<file path="src/rtl/waffle_pkg.sv">
// Shared types and helpers for the waffle column memory.
//   word_t      : one 32-bit image word
//   col_t       : one column at the default height (row r in element r)
//   mem_state_e : memory phase (host load, solver service, host drain)
//   in_range    : unsigned column-address bounds check
package waffle_pkg;

  localparam int unsigned WORD_W   = 32;
  localparam int unsigned DEF_ROWS = 4;

  typedef logic [WORD_W-1:0] word_t;
  typedef word_t [DEF_ROWS-1:0] col_t;

  typedef enum logic [1:0] {
    LOAD,
    SERVE,
    DRAIN
  } mem_state_e;

  function automatic logic in_range(input word_t addr, input int unsigned cols);
    return addr < word_t'(cols);
  endfunction

endpackage

</file>
<file path="src/rtl/waffle_rc_counter.sv">
// Column-major row/column word counter.
//   clk   : clock
//   clear : synchronous clear to row 0 / col 0 (highest priority)
//   inc   : advance one word; the final word wraps back to 0/0
//   row   : current row index
//   col   : current column index
//   last  : current position is the final word (ROWS-1, COLS-1)
module waffle_rc_counter #(
  parameter int unsigned ROWS = 4,
  parameter int unsigned COLS = 4,
  localparam int unsigned CW  = $clog2(ROWS * COLS) + 1,
  localparam int unsigned RW  = (ROWS > 1) ? $clog2(ROWS) : 1,
  localparam int unsigned KW  = (COLS > 1) ? $clog2(COLS) : 1
) (
  input  logic          clk,
  input  logic          clear,
  input  logic          inc,
  output logic [RW-1:0] row,
  output logic [KW-1:0] col,
  output logic          last
);

  logic [CW-1:0] row_q;
  logic [CW-1:0] col_q;
  logic          row_wrap;

  assign row_wrap = (row_q == CW'(ROWS - 1));
  assign last     = row_wrap && (col_q == CW'(COLS - 1));
  assign row      = row_q[RW-1:0];
  assign col      = col_q[KW-1:0];

  always_ff @(posedge clk) begin
    if (clear) begin
      row_q <= '0;
      col_q <= '0;
    end else if (inc) begin
      if (row_wrap) begin
        row_q <= '0;
        col_q <= last ? '0 : col_q + CW'(1);
      end else begin
        row_q <= row_q + CW'(1);
      end
    end
  end

endmodule

</file>
<file path="src/rtl/waffle_col_mem.sv">
// Column-organised image memory serving waffle_solver.
// Host loads IMG_ROWS*IMG_COLS words column-major, the solver is started
// with a one-cycle pulse, reads two columns combinationally and writes one
// column per clock, then the image is drained back to the host.
//   clk, rst_n                    : clock, synchronous active-low reset
//   ld_valid/ld_ready/ld_data     : host load word stream
//   solver_start                  : one-cycle pulse after the last load word
//   solver_complete               : solver done, move to drain
//   addr1/in_data1, addr2/in_data2: combinational column read ports
//   we/addr_write/write_data      : registered column write port
//   dr_valid/dr_ready/dr_data/dr_last : host drain word stream
//   addr_err                      : sticky out-of-range access flag
module waffle_col_mem
  import waffle_pkg::*;
#(
  parameter int unsigned IMG_ROWS = 4,
  parameter int unsigned IMG_COLS = 4
) (
  input  logic                     clk,
  input  logic                     rst_n,
  input  logic                     ld_valid,
  output logic                     ld_ready,
  input  logic [31:0]              ld_data,
  output logic                     solver_start,
  input  logic                     solver_complete,
  input  logic [31:0]              addr1,
  input  logic [31:0]              addr2,
  output logic [IMG_ROWS*32-1:0]   in_data1,
  output logic [IMG_ROWS*32-1:0]   in_data2,
  input  logic                     we,
  input  logic [31:0]              addr_write,
  input  logic [IMG_ROWS*32-1:0]   write_data,
  output logic                     dr_valid,
  input  logic                     dr_ready,
  output logic [31:0]              dr_data,
  output logic                     dr_last,
  output logic                     addr_err
);

  localparam int unsigned RW = (IMG_ROWS > 1) ? $clog2(IMG_ROWS) : 1;
  localparam int unsigned KW = (IMG_COLS > 1) ? $clog2(IMG_COLS) : 1;

  typedef word_t [IMG_ROWS-1:0] col_w_t;

  col_w_t     mem [IMG_COLS];
  mem_state_e state_q;

  logic          ld_fire, dr_fire, serve_act;
  logic          rd1_ok, rd2_ok, wr_ok, wr_oor;
  logic [RW-1:0] ld_row, dr_row;
  logic [KW-1:0] ld_col, dr_col;
  logic          ld_last, dr_cnt_last;

  // Outputs are gated by rst_n so the ports go quiet during reset even
  // though state only updates on the clock edge.
  assign serve_act = rst_n && (state_q == SERVE);
  assign ld_ready  = rst_n && (state_q == LOAD);
  assign dr_valid  = rst_n && (state_q == DRAIN);
  assign ld_fire   = ld_valid && ld_ready;
  assign dr_fire   = dr_valid && dr_ready;
  assign dr_last   = dr_valid && dr_cnt_last;

  assign rd1_ok = serve_act && in_range(addr1, IMG_COLS);
  assign rd2_ok = serve_act && in_range(addr2, IMG_COLS);
  assign wr_ok  = serve_act && we && in_range(addr_write, IMG_COLS);
  assign wr_oor = we && !in_range(addr_write, IMG_COLS);

  // Reads see pre-edge contents, so a same-cycle read of addr_write
  // returns the old column.
  assign in_data1 = rd1_ok ? mem[addr1[KW-1:0]] : '0;
  assign in_data2 = rd2_ok ? mem[addr2[KW-1:0]] : '0;
  assign dr_data  = dr_valid ? mem[dr_col][dr_row] : '0;

  // Counters are held clear outside their own phase, which also covers
  // reset abandoning a partial load or drain.
  waffle_rc_counter #(.ROWS(IMG_ROWS), .COLS(IMG_COLS)) u_ld_cnt (
    .clk   (clk),
    .clear (!rst_n || (state_q != LOAD)),
    .inc   (ld_fire),
    .row   (ld_row),
    .col   (ld_col),
    .last  (ld_last)
  );

  waffle_rc_counter #(.ROWS(IMG_ROWS), .COLS(IMG_COLS)) u_dr_cnt (
    .clk   (clk),
    .clear (!rst_n || (state_q != DRAIN)),
    .inc   (dr_fire),
    .row   (dr_row),
    .col   (dr_col),
    .last  (dr_cnt_last)
  );

  // Storage has no reset; load and solver writes are phase-exclusive.
  always_ff @(posedge clk) begin
    if (ld_fire) begin
      mem[ld_col][ld_row] <= ld_data;
    end else if (wr_ok) begin
      mem[addr_write[KW-1:0]] <= write_data;
    end
  end

  always_ff @(posedge clk) begin
    if (!rst_n) begin
      state_q      <= LOAD;
      solver_start <= 1'b0;
      addr_err     <= 1'b0;
    end else begin
      solver_start <= ld_fire && ld_last;
      case (state_q)
        LOAD: begin
          if (ld_fire && ld_last) state_q <= SERVE;
        end
        SERVE: begin
          if (!in_range(addr1, IMG_COLS) || !in_range(addr2, IMG_COLS) || wr_oor)
            addr_err <= 1'b1;
          if (solver_complete) state_q <= DRAIN;
        end
        DRAIN: begin
          if (dr_fire && dr_cnt_last) state_q <= LOAD;
        end
        default: state_q <= LOAD;
      endcase
    end
  end

endmodule

</file>
<file path="config.mk">
export PLATFORM = ihp-sg13g2
export DESIGN_NAME = waffle_col_mem
export DESIGN_NICKNAME = d
export VERILOG_FILES = /design/src/rtl/waffle_pkg.sv /design/src/rtl/waffle_rc_counter.sv /design/src/rtl/waffle_col_mem.sv
export SDC_FILE = /design/constraint.sdc
export NUM_CORES = 1
export LEC_CHECK = 0
export BUFFER_PORTS_ARGS = -buffer_cell sg13g2_buf_2
export CAP_MARGIN = 20
export CORE_MARGIN = 24
export CORE_UTILIZATION = 25
export CTS_BUF_LIST = sg13g2_buf_2 sg13g2_buf_4 sg13g2_buf_8
export DETAILED_ROUTE_END_ITERATION = 7
export SLEW_MARGIN = 15
export SYNTH_ARGS = -nofsm -noshare
export SYNTH_HDL_FRONTEND = slang
export SYNTH_SLANG_ARGS = --single-unit
</file>
<file path="constraint.sdc">
create_clock -name clk -period 2.1 [get_ports clk]
set_clock_uncertainty 0.1 [all_clocks]
set_input_delay 0.21 -clock clk [delete_from_list [all_inputs] [get_ports clk]]
set_output_delay 0.21 -clock clk [all_outputs]
set_load 0.005 [all_outputs]
</file>
==> results of run 1 <==
==> power groups by stage <==
stage | registers, W | clock network (W) | logic (W)
final | 0.0153 | 0.00635 | 0.00328
after global routing | 0.0154 | 0.00676 | 0.00347
after CTS | 0.0153 | 0.00636 | 0.00323
after detailed placement | 0.0155 | 0 | 0.00310
after global placement | 0.0154 | 0 | 0.00310
after floorplan | 0.0153 | 0 | 0.00229
==> cell families after synthesis <==
group | synth area share, %
AOI/OAI and AO/OA | 0.413
xor gates and xnor gates | 0.373
buffers and inverters | 6.31
DFF | 42.3
muxes | 44.4
other | 0.0117
and+or+nand+nor | 6.15
==> final cells by class <==
| cell class | instances | area share [%] |
|---|---|---|
| clock buffer | 98 | 2.97 |
| clock inverter | 6 | 0.0537 |
| inverter | 7 | 0.0490 |
| multi-input combinational | 1500 | 41.2 |
| sequential | 538 | 33.9 |
| tie | 538 | 5.02 |
| timing repair buffer | 1089 | 16.7 |
==> layer usage <==
metal | part of all wire [%] | up-vias
Metal1 | - | 12100
Metal2 | 48 | 11200
Metal3 | 51 | 294
Metal4 | 1.3 | 2
Metal5 | 0.0017 | -
==> final timing paths <==
| kind | endpoint | depth (start not counted) |
|---|---|---|
| setup reg to reg | mem[1][1] | 11 |
| setup / recovery | dr_data[23] | 6 |
| hold reg to reg | solver_start | 1 |
| hold / removal | mem[2][110] | 3 |
==> through the flow <==
| step | setup TNS [ps] | util [%] | hold slack (ps) | power [W] |
|---|---|---|---|---|
| 3_3_place_gp | -335 | 29.2 | 202 | 0.0185 |
| 4_1_cts | 0 | 30.9 | 0.0646 | 0.0249 |
| 5_1_grt | -1380 | 31.5 | 0.126 | 0.0256 |
| 2_1_floorplan | 0 | - | 160 | 0.0176 |
| 3_5_place_dp | -154 | 29.2 | 214 | 0.0186 |
| 6_report | 0 | 31.5 | 65.6 | 0.0249 |
==> worst max-delay path, stage by stage, from the launching register on <==
cell and delay [ps]:
dfrbpq_2 210, buf_8 110, buf_4 180, mux4_1 320, mux4_1 210, and2_1 110, buf_2 100
==> registers in the layout (all words and copies together) (netlist names), named ones only <==
register        cells
solver_start        1
u_dr_cnt.row_q      5
u_dr_cnt.col_q      5
addr_err            1
mem               512
state_q             2
u_ld_cnt.col_q      5
u_ld_cnt.row_q      5
==> timing repair <==
action / in CTS / in global routing
setup buffers: 7 / 16
hold endpoints to repair: 285 / 148
gates resized for setup: 44 / 111
setup endpoints to repair: 247 / 229
pin swaps: 2 / 5
hold buffers: 88 / 33
==> placed cells by master, fill, tap and decap left out, types with 4 or more instances in the layout <==
cell,instances
xnor2_1,7
nor2b_1,8
nand3_1,8
dlygate4sd3_1,119
mux2_2,100
inv_1,10
buf_16,19
and2_2,18
buf_1,123
and2_1,275
nor4_2,11
nor4_1,17
tiehi,538
buf_8,192
dfrbpq_1,535
nor2_1,26
a22oi_1,13
mux2_1,542
nor3_2,5
xor2_1,9
nand2_1,10
nand4_1,8
a21oi_2,4
buf_4,81
mux4_1,416
nor3_1,5
buf_2,653
==> results.toml, run 1 <==
[placement]
dpl-instance-area_um2 = 72100
post-place-ws_ps = -34.3
dp.cells = 3530
place_congestion = 0.581
numPortBuffers = 554
place_hpwl_um = 146000

[timing]
postLayoutSetupSlackWorst_ps = 125
drv_fanout = 1
fmax_mhz = 506
rsz0062_at_grt = "yes"
drv_slew = 0
worst_pin_slew_ps = 415
timing.slew.headroom_pct = 83.5
finalCritPeriodShare_pct = 94.0
final-hold-violation-count = 0
period_minus_slack_ps = 1980
setup_viol = 0

[min_path]
min_from = "write_data[110]"
min_path_type = "in -> reg"

[die]
coreArea_um2 = 247000
start_util_pct = 25.2
dieArea_um2 = 299000
nWellTaps = 0
rows = 131
ioPinCount = 555
die_h_um = 547
die_w_um = 547

[routing]
avgViaCountPerCell = 6.26
remaining_drc_errors = 0
routedWlPerCell_um = 48.1
vias = 23600
drtIter0Drc = 1019
postRouteAntennaNets = 0
wl_metal4_um = 2360
drtPass1Iterations = 4
drt-total-wl_um = 181000
route.metal3.wl_um = 92800
wl_metal2_um = 86300

[yosys]
netlist_area_um2 = 62300
synth_area_per_cell_um2 = 27.3
netlist.area_leader.share_pct = 42.3
synth_most_common_cell = "mux2_1"
yosys.area.top_type = "dfrbpq_1"
ys.warnings.count = 1
yosys-top-cells-count = "mux2_1 (542), dfrbpq_1 (538), mux4_1 (416), and2_1 (293), mux2_2 (100)"
ys_ff_latch = 538
synthesis.instances = 2278
ys_seq_area_share_pct = 42.3
netlist-cell-type-count = 38
synth_area_leaders = "dfrbpq_1 (42%), mux4_1 (25%), mux2_1 (16%)"
synth_ff_type = "dfrbpq_1"

[power_and_ir_drop]
total_leakage_power_nw = 11200
p_switching_w = 0.00457
powerDensity_nw_per_um2 = 321
internal-power_w = 0.0204
pwr-share-clk_pct = 25.5
switching_share_pct = 18.3
irDropWorstVdd_mv = 5.29
p_comb_share_pct = 13.1
seq_power_share_pct = 61.4

[global_routing]
antenna_found_initial = 1
grt_pass1_wl_um = 245000
grt_pass1_vias = 25700
metal2_usage_pct = 16.3
grt_usage_pct = 7.56
grt-ovfl-total = 0
grt_util_metal3_pct = 14.0
grt-busiest-layer = "Metal2"
grt_max_degree = 17
grtUsagemetal4_pct = 0.0221

[cells_and_area]
seq_area_um2 = 26400
fin_area_um2 = 77700
multiInputGateArea_um2 = 32000
fill_cells = 15600
stdcell_count = 3776
drive_above_1_share_pct = 28.9
nets = 4022
syn_to_final_growth_pct = 24.8
antenna_cells = 0

[cts]
clk_pin_slew_ps = 40
cts_sinks = 538
clk_latency_ps = 410
root_buffer = "buf_8"
clockBufferDepth = 3
cts_tree = "built"
htreeDepth = 4
cts_buffers = 86

[run_status]
violations = "max-fanout violations"
status = "complete, but fails checks"

[critical_path]
worst_setup_path_start_kind = "flip-flop"
critPathCaptureType = "primary output"
rr_startpoint = "state_q[0]"
crit_type = "reg -> out"
cp.required_ps = 1790
cp.arrival_ps = 1670
rrSetupSlack_ps = 150
critical_path_peak_fanout = 8

[run]
cap_violations = 0
No activity file was read; power rests on OpenSTA's default activity.
==> run 2, diff against run 1 <==
- ABC_AREA: unset -> 1
==> results.toml, run 2 <==
[run_status]
status = "complete, but fails checks"
violations = "max-fanout violations, negative setup slack"

[yosys]
ys_seq_area_share_pct = 36.3
synth_area_per_cell_um2 = 12.6
synthXorXnorAreaFrac_pct = 0.0400
synth_area_leaders = "dfrbpq_1 (36%), a21oi_1 (14%), o21ai_1 (11%)"
netlist_area_um2 = 72600
netlist.area_leader.share_pct = 36.3
synth.area.mux_share_pct = 0
yosys.area.top_type = "dfrbpq_1"
yosys-top-cells-count = "a21oi_1 (1159), nand2_1 (1058), o21ai_1 (906), buf_1 (545)"
netlist-cell-type-count = 31
synth_most_common_cell = "a21oi_1"
synth_ff_type = "dfrbpq_1"
synthesis.instances = 5759
ys.warnings.count = 1
synthSimpleGateAreaFrac_pct = 20.1
synth_comb_area_leader = "compound AO/OA/AOI/OAI gates"
synth_compound_area_share_pct = 26.0
ys_ff_latch = 538

[cts]
clockBufferDepth = 3
htreeDepth = 4
cts_buffers = 85
cts_tree = "built"
clk_pin_slew_ps = 40
root_buffer = "buf_8"
cts_sinks = 538
clk_latency_ps = 400

[global_routing]
grt_max_degree = 17
antenna_found_initial = 7
grt_pass1_vias = 43500
grt-ovfl-total = 0
grt_pass1_wl_um = 394000
grt_usage_pct = 10.6

[routing]
postRouteAntennaNets = 0
avgViaCountPerCell = 6.39
wl_metal2_um = 126000
drtPass1Iterations = 5
drtIter0Drc = 4066
routedWlPerCell_um = 41.2
drt-total-wl_um = 296000
route.metal3.wl_um = 141000
vias = 45900
remaining_drc_errors = 0
wl_metal4_um = 26500

[timing]
postLayoutSetupSlackWorst_ps = -64.5
rsz0062_at_grt = "yes"
final-hold-violation-count = 0
period_minus_slack_ps = 2160
timing.slew.headroom_pct = 82.0
drv_slew = 0
drv_fanout = 2
setup_viol = 12
worst_pin_slew_ps = 451
finalCritPeriodShare_pct = 103
fmax_mhz = 462

[power_and_ir_drop]
irDropWorstVdd_mv = 13.3
powerDensity_nw_per_um2 = 271
total_leakage_power_nw = 12800

[cells_and_area]
final_common_cell = "nand2_1"
nets = 7419
largest_register = "mem"
syn_to_final_growth_pct = 24.6
layout_common_cells = "nand2_1 (1057), a21oi_1 (1002), o21ai_1 (906)"
drive_above_1_share_pct = 21.9
multiInputGateArea_um2 = 34700
largest_register_ffs = 512
fill_cells = 19400
post-route-util_pct = 31.5
seq_area_um2 = 26400

[critical_path]
slowest_delay_ps = 220
critPathCaptureType = "primary output"
crit_chain = "inv_4 > buf_16 > buf_4 > buf_16 > buf_8 > buf_8 > o21ai_1 > a21oi_2 > nor3_2 > buf_8 > a21oi_2 > buf_8 > buf_2"
path_buf_inv = 9
worst_setup_path_start_kind = "flip-flop"
cp.arrival_ps = 1850
rr_startpoint = "state_q[1]"
cp.required_ps = 1790
critical_path_peak_fanout = 8
worst_path_most_repeated_cell = "buf_8"
crit_type = "reg -> out"
critPathTopFamily = "buffers and inverters"
cp_slowest_cell = "dfrbpq_2"

[die]
start_util_pct = 25.3
coreArea_um2 = 287000
die_w_um = 587
nWellTaps = 0
ioPinCount = 555
dieArea_um2 = 344000
die_h_um = 587
rows = 141

[placement]
numPortBuffers = 554
place_hpwl_um = 248000
place_congestion = 0.606
post-place-ws_ps = -278

[min_path]
min_from = "we"
min_path_type = "in -> reg"

[run]
cap_violations = 0
run 2: cell count changes after synthesis, sizes merged, moves of 10 or more:
cell,delta
nor3,+19
a21oi,+1153
buf,+685
mux4,-416
a22oi,-13
mux2,-642
and2,-290
o21ai,+903
nand3,+530
nor2,+70
a21o,+10
nand2,+1082
inv,+410
run 2: kinds of logic (layout without fill, tap and decap cells):
family,after synthesis,count (layout)
compound gates,2076,2076
simple gates,1808,1808
buf+inv,1334,2209
flops,538,538
xor+xnor,2,2
other cells,1,544
run 2: per-layer routing:
metal   track usage (%)  vias up  share of wire (%)
Metal1                -    21700                  -
Metal2             22.5    21500                 43
Metal3             18.4     2606                 48
Metal4             1.79      120                9.0
Metal5            0.137        -               0.69
run 2: layout make-up:
class | count | area share, %
antenna | 6 | 0.0361
inverter | 417 | 2.54
timing repair buffer | 1691 | 23.0
clock inverter | 3 | 0.0181
multi-input combinational | 3886 | 38.4
tie | 538 | 4.32
clock buffer | 98 | 2.56
sequential | 538 | 29.2
run 2: path summary, 6_finish.rpt:
kind / end / slack [ps] / depth (start not counted)
max: dr_data[20] / -60 / 13
min: addr_err / 70 / 4
max reg2reg: mem[3][83] / 180 / 16
min reg2reg: mem[1][49] / 190 / 2
run 2: report_power, final:
group	internal (W)	switching (W)
logic	0.00106	0.00182
clock network	0.00343	0.00295
registers	0.0147	0.000549
run 2: through the flow:
stage	cell area [µm²]	hold WS [ps]	power [W]	std cells	TNS [ps]
2_1_floorplan	76500	160	0.0168	6296	0
3_3_place_gp	84500	173	0.0180	7067	-2510
3_5_place_dp	84500	182	0.0181	7068	-4340
4_1_cts	88700	20.3	0.0243	7162	-1190
5_1_grt	90400	21.7	0.0251	7171	-4150
6_report	90400	65.8	0.0245	7177	-324
run 2: worst register-to-register path: cells and delay by family (launching register included):
| family | cells | stage delay [ps] |
|---|---|---|
| buffers and inverters | 8 | 880 |
| flip-flops | 1 | 210 |
| AND/OR/NAND/NOR | 7 | 510 |
| AO/OA/AOI/OAI | 1 | 90 |
run 2: what timing repair did:
| action | 4_1_cts | 5_1_grt |
|---|---|---|
| hold buffers | 5 | 0 |
| endpoints found under the hold margin | 10 | 0 |
| endpoints found under the setup margin | 99 | 86 |
| pin swaps | 110 | 131 |
| gates resized for setup | 331 | 213 |
| setup buffers | 21 | 25 |
